<file path="src/rtl/barrel_shifter_pipe.sv">
// Pipelined barrel shifter: one register stage per shift-amount bit, SLL/SRL/SRA/ROR.
// Rotate support is built only when SHIFT_ROTATE_EN is defined; otherwise op 11 acts as SRL.
module barrel_shifter_pipe #(
  parameter  int WIDTH = 32,
  localparam int SHW   = $clog2(WIDTH)
) (
  input  logic             clock,
  input  logic             reset_n,
  input  logic             in_valid,
  output logic             in_ready,
  input  logic [WIDTH-1:0] in_data,
  input  logic [SHW-1:0]   in_amt,
  input  logic [1:0]       in_op,
  output logic             out_valid,
  input  logic             out_ready,
  output logic [WIDTH-1:0] out_data,
  output logic             out_zero
);

  logic [WIDTH-1:0] data_q [SHW];
  logic [SHW-1:0]   amt_q  [SHW];
  logic [1:0]       op_q   [SHW];
  logic             sign_q [SHW];
  logic             vld_q  [SHW];
  logic             en;

  // Shift by a fixed power-of-two distance s; sign is the operand's original MSB.
  function automatic logic [WIDTH-1:0] stage_shift(input logic [WIDTH-1:0] d,
                                                   input logic [1:0]       op,
                                                   input logic             sign,
                                                   input int unsigned      s);
    logic [WIDTH-1:0] fill;
    logic [WIDTH-1:0] res;
    fill = ~({WIDTH{1'b1}} >> s);
    res  = d >> s;
    case (op)
      2'b00:   res = d << s;
      2'b01:   res = d >> s;
      2'b10:   res = (d >> s) | (sign ? fill : '0);
      default: begin
`ifdef SHIFT_ROTATE_EN
        res = (d >> s) | (d << (WIDTH - s));
`else
        res = d >> s;
`endif
      end
    endcase
    return res;
  endfunction

  // A single global enable: the whole pipe advances or holds together.
  assign en       = out_ready | ~out_valid;
  assign in_ready = en;

  always_ff @(posedge clock) begin
    if (!reset_n) begin
      for (int k = 0; k < SHW; k++) begin
        vld_q[k]  <= 1'b0;
        data_q[k] <= '0;
        amt_q[k]  <= '0;
        op_q[k]   <= '0;
        sign_q[k] <= 1'b0;
      end
    end else if (en) begin
      // stage 0: take the operand straight from the input port
      vld_q[0]  <= in_valid;
      data_q[0] <= in_amt[0] ? stage_shift(in_data, in_op, in_data[WIDTH-1], 1) : in_data;
      amt_q[0]  <= in_amt;
      op_q[0]   <= in_op;
      sign_q[0] <= in_data[WIDTH-1];
      // stages 1..SHW-1: each consumes one more amount bit
      for (int k = 1; k < SHW; k++) begin
        vld_q[k]  <= vld_q[k-1];
        data_q[k] <= amt_q[k-1][k] ? stage_shift(data_q[k-1], op_q[k-1], sign_q[k-1], 1 << k)
                                   : data_q[k-1];
        amt_q[k]  <= amt_q[k-1];
        op_q[k]   <= op_q[k-1];
        sign_q[k] <= sign_q[k-1];
      end
    end
  end

  assign out_valid = vld_q[SHW-1];
  assign out_data  = data_q[SHW-1];
  assign out_zero  = out_valid & ~|data_q[SHW-1];

endmodule

</file>
<file path="config.mk">
export PLATFORM = asap7
export DESIGN_NAME = barrel_shifter_pipe
export DESIGN_NICKNAME = d
export VERILOG_FILES = /design/src/rtl/barrel_shifter_pipe.sv
export SDC_FILE = /design/constraint.sdc
export NUM_CORES = 1
export LEC_CHECK = 0
export BUFFER_PORTS_ARGS = -buffer_cell BUFx2_ASAP7_75t_R
export CORE_MARGIN = 1
export CORE_UTILIZATION = 40
export CORNER = TC
export CTS_CLUSTER_SIZE = 28
export DETAILED_ROUTE_END_ITERATION = 8
export GPL_TIMING_DRIVEN = 0
export PLACE_DENSITY = 0.63
export SLEW_MARGIN = 20
export SYNTH_ARGS = -nofsm -noshare
export SYNTH_HDL_FRONTEND = slang
export SYNTH_SLANG_ARGS = --single-unit
</file>
<file path="constraint.sdc">
# times in ps, capacitances in fF
create_clock -name clock -period 310 [get_ports clock]
set_input_delay 62 -clock clock [delete_from_list [all_inputs] [get_ports clock]]
set_output_delay 62 -clock clock [all_outputs]
set_load 2 [all_outputs]
</file>
# ---- Word-level counts from Yosys, hierarchy flattened
# Memories as Yosys holds them, arrays and structs flattened.
# Index checks and enable logic that the tools add are counted.
dict set report word_totals {
  register_bits 0
  ramBits 205
  in_bits 43
  out_inout_bits 35
  word_cells 104
  memories 5
}
# name words width read_ports rd_clocked_by_memory_dff write_ports line_no
set mem_list {}
lappend mem_list {data_q 5 32 5 0 5 20} ;# logic [WIDTH-1:0] data_q [SHW];
lappend mem_list {amt_q 5 5 4 0 5 21} ;# logic [SHW-1:0] amt_q [SHW];
lappend mem_list {op_q 5 2 4 0 5 22} ;# logic [1:0] op_q [SHW];
lappend mem_list {sign_q 5 1 4 0 5 23} ;# logic sign_q [SHW];
lappend mem_list {vld_q 5 1 5 0 5 24} ;# logic vld_q [SHW];
dict set report op_classes {
  n_eq_ne 5
  mux 54
  n_bitwise 33
  reduce_logical 7
}
# op count
set op_table {}
lappend op_table {{32-bit 2-to-1 mux} 25}
lappend op_table {{32-bit one-hot mux with 2 select lines} 5}
lappend op_table {{16-bit by 32-bit bitwise OR with 32-bit output} 1}
lappend op_table {{24-bit by 32-bit bitwise OR with 32-bit output} 1}
lappend op_table {{28-bit by 32-bit bitwise OR with 32-bit output} 1}
lappend op_table {{30-bit by 32-bit bitwise OR with 32-bit output} 1}
lappend op_table {{31-bit by 32-bit bitwise OR with 32-bit output} 1}
lappend op_table {{32-bit OR reduction} 1}
lappend op_table {{1-bit bitwise OR} 26}
lappend op_table {{5-bit 2-to-1 mux} 5}
lappend op_table {{1-bit 2-to-1 mux} 14}
lappend op_table {{2-bit equality test (second input constant)} 5}
lappend op_table {{2-bit zero test} 5}
lappend op_table {{2-bit 2-to-1 mux} 5}
lappend op_table {{1-bit AND} 1}
lappend op_table {{1-bit zero test} 1}
lappend op_table {{1-bit inverter} 1}

# ---- Logic depth before layout (Yosys ltp)
# Gate-level depths: netlist of run 1.
dict set report depth {
  ltp_word 7
  depth_mapped 7
  mapped_depth_nobuf 5
}

# ---- Least setup slack after synthesis of run 1
# Ideal clock, no wire load.
dict set report synth_path {
  kind {reg2out}
  startpoint {mem data_q[4][13]}
  endpoint {out out_zero}
  t_arrival_ps 188.4
  required_time_ps 248.0
  path_slack_ps 59.6
  path_stages_with_launch 5
  n_path_buf 0
  path_cell_list {DFFHQNx1 -> AND4x1 -> AND5x1 -> AND4x1 -> AND4x1}
}
# element line_no
set synth_rtl {}
lappend synth_rtl {{from (decl)} 20}
lappend synth_rtl {{to (decl)} 17} ;# output logic out_zero

==> impl_metrics.ini, run 1 <==
[placement]
globalplace.congestion = 0.602
place_area_um2 = 148
post-place-ws_ps = 24.7
portBuffers = 77
dp_hpwl_um = 2650

[synth]
syn_avg_cell_area_um2 = 0.122
synth_seq_cells = 187
synth_area_um2 = 139
yosys.cell_types.count = 29
async_flop_share_pct = 0
syn-num-nets = 1178
yosysSeqAreaShare_pct = 39.3
yosysWarnings = 1
synth_ff_type = DFFHQNx1
postSynthCellCount = 1135

[sta]
clock.fmax_mhz = 2750
tightestPinTransition_ps = 99.9
grt_setup_unrepaired = true
fin_ws_ps = -53.3
skew_ps = 7.85
fin_crit_ps = 363
finalHoldViolCount = 0
setup_viol = 1
period_share_pct = 117
maxSlewHeadroom_pct = 68.8
holdWs_ps = 4.32
drv_slew = 0

[floorplan]
die_h_um = 20.6
die-width_um = 20.6
row_count = 68
core-area_um2 = 341
die-area_um2 = 425
start_util_pct = 40.7
ios = 78

[drt]
ant_nets = 0
m4_length_um = 229
wirelength_um = 3320
vias = 10517
viasPerCell = 7.54
avgRoutedWirePerCell_um = 2.38
dr_wl_m3_um = 1680
route.detailed.drc = 0
drt-pass1-iter-count = 4
wl_m2_um = 1340
first_iter_violations = 259

[cells_and_area]
fillers = 1747
n_antenna_cell = 0
final_layout_size_suffix_gt1_share_pct = 34.5
fin_area_um2 = 157
finalNetCount = 1289
area_growth_pct = 13.2

[setup_path]
cp.buffers_inverters = 1
r2r_slack_ps = 22
arrival_ps = 301
worstSetupEndpointType = primary output
cp_max_fo = 2
cp_common_cell = AND4x1
cp-start-kind = flip-flop
cp.required_ps = 248
crit_chain = AND4x1 > AND5x1 > AND4x1 > AND4x1 > BUFx3
crit_type = flip-flop to primary output
reg2reg_to = data_q[4][12]$_SDFFCE_PN0P_
cp_slowest_cell = DFFHQNx1
r2r_cells = 9
cpPeakStageDelay_ps = 57
path_delay_family = simple AND/OR/NAND/NOR gates
r2r_start = vld_q[0][4]$_SDFFCE_PN0P_

[global_route]
grt_overflow = 0
grt_first_pass_wirelength_um = 5070
grt_start_max_net_pins = 25
grt.total_usage_pct = 9.36
first_global_vias = 9428

[power_and_ir_drop]
power.density_nw_per_um2 = 11200
vdd_drop_max_v = 0.00525
finalPower_mw = 1.76
leakagePower_nw = 150

[hold_path]
hold_class = primary input to flip-flop
whs_endpoint = amt_q[0][2]$_SDFFCE_PN0P_
worstHoldStart = in_amt[2]
hold_path_depth = 2

[cts]
clk_path_buf_depth = 2
clk_latency_ps = 88
cts_htree_levels = 4
root_buffer = BUFx4
cts_tree = built
clkSinkCount = 187
numCtsBuffers = 17
clkTransAtPathRegs_ps = 21

[run]
drv_cap = 0

[outcome]
outcome = finished with violations
violations = setup timing
-- layer usage --
metal / vias to the layer above / GRT usage, % / share of wire, %
M1: 4219 / - / -
M2: 5734 / 21.8 / 40
M3: 509 / 19.6 / 51
M4: 55 / 2.01 / 6.9
M5: 0 / 1.89 / 1.9
M6: 0 / 0 / 0
M7: - / 0 / 0
-- per-stage QoR --
stage                     setup TNS [ps]  utilization, %  instances
final                              -53.3            46.0       1395
after global routing               -67.7            46.0       1395
after CTS                          -56.7            45.8       1384
after detailed placement               0            43.5       1348
after global placement                 0            43.5       1348
after floorplan                        0               -       1135
-- synthesized netlist by cell type, types with 13 or more instances --
library cell | count | area share, %
AO21x1 | 181 | 11
BUFx3 | 13 | 0.82
OR2x2 | 54 | 3.4
AO32x1 | 102 | 8.6
OAI22x1 | 32 | 3.4
OAI21x1 | 26 | 2.2
DFFHQNx1 | 187 | 39
NAND2x1 | 42 | 2.6
OA211x2 | 35 | 2.9
BUFx2 | 80 | 4.2
AND2x2 | 67 | 4.2
OR3x1 | 59 | 3.7
INVx1 | 155 | 4.9
OA21x2 | 42 | 3.1
-- kinds of logic after synthesis --
| group | count (synthesis) | synth area share, % |
|---|---|---|
| flops | 187 | 39.3 |
| buf+inv | 254 | 10.4 |
| compound gates | 446 | 34.4 |
| simple gates | 248 | 15.8 |
-- cell type report --
class | instances | area (um2) | share of cell area [%]
flip-flops and latches | 187 | 54.5 | 34.7
well taps | 136 | 3.97 | 2.53
inverters | 157 | 6.95 | 4.43
repair buffers | 93 | 6.97 | 4.44
repair inverters | 1 | 0.0875 | 0.0557
plain buffers | 95 | 7.36 | 4.69
clock inverters | 8 | 1.68 | 1.07
clock buffers | 24 | 5.74 | 3.66
multi-input cells | 694 | 69.8 | 44.4
-- report_power, final --
| part | internal, mW | leakage, nW | total [mW] | switching (mW) |
|---|---|---|---|---|
| sequential | 0.765 | 41.7 | 0.789 | 0.0237 |
| clock | 0.412 | 9.92 | 0.702 | 0.290 |
| combinational | 0.134 | 98.3 | 0.272 | 0.139 |
-- sequential cells by signal (all words and copies together) (netlist names) --
register	cells
amt_q	10
vld_q	5
sign_q	4
op_q	8
data_q	160
-- how the worst max path moves through the flow --
stage,depth (start not counted),slack [ps],startpoint,end
6_report,5,-53,data_q[4][4]$_SDFFCE_PN0P_,out_zero
5_1_grt,5,-68,data_q[4][6]$_SDFFCE_PN0P_,out_zero
4_1_cts,5,-57,data_q[4][4]$_SDFFCE_PN0P_,out_zero
3_5_place_dp,6,25,out_ready,in_ready
3_3_place_gp,6,25,out_ready,in_ready
2_1_floorplan,4,60,data_q[4][13]$_SDFFCE_PN0P_,out_zero
-- cell usage in the layout (no fill, tap or decap), types with 2 or more instances in the layout --
| cell | instances |
|---|---|
| INVx1 | 155 |
| OAI21x1 | 26 |
| OA21x2 | 42 |
| BUFx2 | 160 |
| NOR2x1 | 10 |
| OR3x1 | 59 |
| AO32x1 | 102 |
| BUFx10 | 16 |
| OA211x2 | 35 |
| AND3x1 | 3 |
| BUFx3 | 25 |
| AO22x2 | 10 |
| AO22x1 | 10 |
| AND4x1 | 10 |
| INVx3 | 2 |
| OR2x2 | 54 |
| BUFx24 | 5 |
| AND2x2 | 67 |
| CKINVDCx5p33 | 2 |
| AO221x1 | 6 |
| DFFHQNx1 | 187 |
| NAND2x1 | 42 |
| BUFx6f | 3 |
| AO21x1 | 181 |
| BUFx4f | 2 |
| OAI22x1 | 32 |
| INVx6 | 2 |
-- worst reg2reg max path, stage by stage, from the launching register on --
cell	delay, ps
DFFHQNx1	57
BUFx3	23
NOR2x2	20
INVx6	18
BUFx3	23
AND2x4	25
BUFx6f	24
BUFx6f	24
BUFx3	29
AO22x1	30
-- repair_timing --
item | in CTS | in global routing
gates resized for setup | 4 | 0
setup buffers | 4 | 8
setup endpoints to repair | 2 | 2
pin swaps | 4 | 2
hold buffers | 2 | 2
hold endpoints to repair | 2 | 2
gates cloned | 0 | 1
Note: power is estimated with default switching activity, not from simulation.
==> inputs of run 2 (changes only) <==
--- a/config.mk
+++ b/config.mk
@@ -5,6 +5,7 @@
 export SDC_FILE = /design/constraint.sdc
 export NUM_CORES = 1
 export LEC_CHECK = 0
+export ABC_AREA = 1
 export BUFFER_PORTS_ARGS = -buffer_cell BUFx2_ASAP7_75t_R
 export CORE_MARGIN = 1
 export CORE_UTILIZATION = 40
==> impl_metrics.ini, run 2 <==
[floorplan]
die_h_um = 21.8
ios = 78
start_util_pct = 40.7
core-area_um2 = 383
die-area_um2 = 473
die-width_um = 21.8
row_count = 72

[synth]
synth_xor_xnor_area_share_pct = 0
synth_seq_cells = 187
yosysSeqAreaShare_pct = 34.9
syn_avg_cell_area_um2 = 0.119
synth_top_area_cell = DFFHQNx1
yosys-top-cells-area = DFFHQNx1 (35%), OAI21x1 (13%), AO21x1 (12%), NAND2x1 (8.2%), AOI21x1 (7.3%)
yosys.cell_types.count = 23
yosysMostFrequentCell = AO21x1
synth-compound-area-share_pct = 39.5
synth_comb_area_leader = compound AO/OA/AOI/OAI gates
yosysWarnings = 1
yosysTopAreaCellShare_pct = 34.9
synthAdderAreaFrac_pct = 0
async_flop_share_pct = 0
synth-simple-area-share_pct = 14.9
synth_common_cells = AO21x1 (213), INVx1 (189), DFFHQNx1 (187)
syn-num-nets = 1359
synth_area_um2 = 156
synth_ff_type = DFFHQNx1
postSynthCellCount = 1316

[power_and_ir_drop]
power.density_nw_per_um2 = 9660
finalPower_mw = 1.69
vdd_drop_max_v = 0.00415
leakagePower_nw = 156

[cts]
clk_latency_ps = 88
clk_path_buf_depth = 2
clkTransAtPathRegs_ps = 21
cts_setup_buffers = 0
cts_htree_levels = 4
root_buffer = BUFx4
numCtsBuffers = 17
clkSinkCount = 187
cts_tree = built

[sta]
clock.fmax_mhz = 3150
skew_ps = 7.13
fin_crit_ps = 317
grt_setup_unrepaired = true
maxSlewHeadroom_pct = 72.9
fin_ws_ps = -7.46
finalHoldViolCount = 0
tightestPinTransition_ps = 86.8
holdWs_ps = 12.3
drv_slew = 0
period_share_pct = 102
setup_viol = 1

[cells_and_area]
top_regs = data_q (160), amt_q (10), op_q (8)
top_register = data_q
final_cell_mix = AO21x1 (213), BUFx2 (190), INVx1 (188)
fillers = 1993
n_antenna_cell = 0
final_common_cell = AO21x1
largest_reg_flops = 160
final_layout_size_suffix_gt1_share_pct = 19.6
area_growth_pct = 12.1
finalNetCount = 1491

[setup_path]
crit_type = flip-flop to primary output
cp_slowest_cell = DFFHQNx1
cpPeakStageDelay_ps = 58
crit_chain = NAND2x1 > NOR2x1 > NAND2x1 > NOR2x1 > NAND2x1 > NOR2x1 > BUFx3
reg2reg_to = op_q[0][7]$_SDFFCE_PN0P_
r2r_cells = 6
cp_max_fo = 2
r2r_slack_ps = 19
cp-start-kind = flip-flop
cp.required_ps = 248
r2r_start = vld_q[0][4]$_SDFFCE_PN0P_
worstSetupEndpointType = primary output
arrival_ps = 255

[global_route]
first_global_vias = 10126
grt_first_pass_wirelength_um = 5360
grt.total_usage_pct = 8.88
grt_start_max_net_pins = 19
grt_overflow = 0

[run]
drv_cap = 0

[hold_path]
hold_path_depth = 3
whs_endpoint = data_q[0][0]$_SDFFCE_PN0P_
hold_class = primary input to flip-flop
worstHoldStart = in_amt[0]

[placement]
dp_hpwl_um = 2870
globalplace.congestion = 0.618
portBuffers = 77

[drt]
first_iter_violations = 185
ant_nets = 0
vias = 10721
avgRoutedWirePerCell_um = 2.13
viasPerCell = 6.68
drt-pass1-iter-count = 4
route.detailed.drc = 0
wirelength_um = 3410

[outcome]
violations = setup timing
outcome = finished with violations
==> run 2: changes by cell type after synthesis, sizes merged, moves of 34 or more <==
cell   change
AND2      -61
AO32     -102
AOI21     +97
AOI22     +34
INV       +37
NAND2    +105
NOR2      +39
OA211     -35
OAI21    +148
OR2       -54
==> run 2: cells by family (layout without fill, tap and decap cells) <==
kind of cell,count (synthesis),after routing
AOI/OAI and AO/OA,572,572
buffers and inverters,294,438
DFF,187,187
and+or+nand+nor,263,263
==> run 2: worst max-delay path by stage <==
stage	start	end	slack (ps)	cells past startpoint
global placement	vld_q[0][4]$_SDFFCE_PN0P_	in_ready	21	4
CTS	data_q[4][7]$_SDFFCE_PN0P_	out_zero	-15	7
floorplan	vld_q[0][4]$_SDFFCE_PN0P_	data_q[3][10]$_SDFFCE_PN0P_	78	7
finish	data_q[4][11]$_SDFFCE_PN0P_	out_zero	-7	7
global route	data_q[4][11]$_SDFFCE_PN0P_	out_zero	-24	7
detailed placement	vld_q[0][4]$_SDFFCE_PN0P_	in_ready	19	4
==> run 2: cell type report <==
class                   instances  area [um2]  area share, %
plain buffers                  99        8.03           4.59
clock buffers                  21        4.43           2.53
clock inverters                10        1.79           1.03
inverters                     194        8.63           4.93
multi-input cells             835        84.9           48.5
flip-flops and latches        187        54.5           31.2
well taps                     144        4.20           2.40
repair buffers                114        8.40           4.80
==> run 2: worst max-delay path: cells and delay by family (launching register included) <==
family                 cells  cell delay [ps]
and+or+nand+nor            6               89
DFF                        1               58
buffers and inverters      1               20
==> run 2: report_power, final <==
part / internal [mW] / switching (mW)
clock: 0.322 / 0.292
sequential: 0.763 / 0.0290
combinational: 0.113 / 0.172
total: 1.20 / 0.493
==> run 2: per-stage QoR <==
stage	util, %	cells	cell area (um2)	setup WS (ps)	TNS [ps]
after floorplan	-	1316	156	78.3	0
final	45.7	1604	175	-7.46	-7.46
after CTS	45.6	1601	175	-15.4	-25.5
after global placement	43.3	1537	166	20.6	0
after global routing	45.7	1604	175	-23.5	-36.7
after detailed placement	43.3	1537	166	18.8	0
==> run 2: timing repair <==
action	CTS	global route
endpoints found under the hold margin	34	3
resized for setup	5	4
hold buffers	34	3
pin swaps	6	4
setup endpoints to repair	2	2
==> run 2: layer usage <==
metal | GRT usage (%) | wire length, um | vias up
M3 | 18.5 | 1740 | 324
M1 | - | - | 4622
M6 | 0 | 0 | 0
M4 | 1.84 | 143 | 54
M7 | 0 | 0 | -
M5 | 2.03 | 87 | 0
M2 | 20.6 | 1440 | 5721
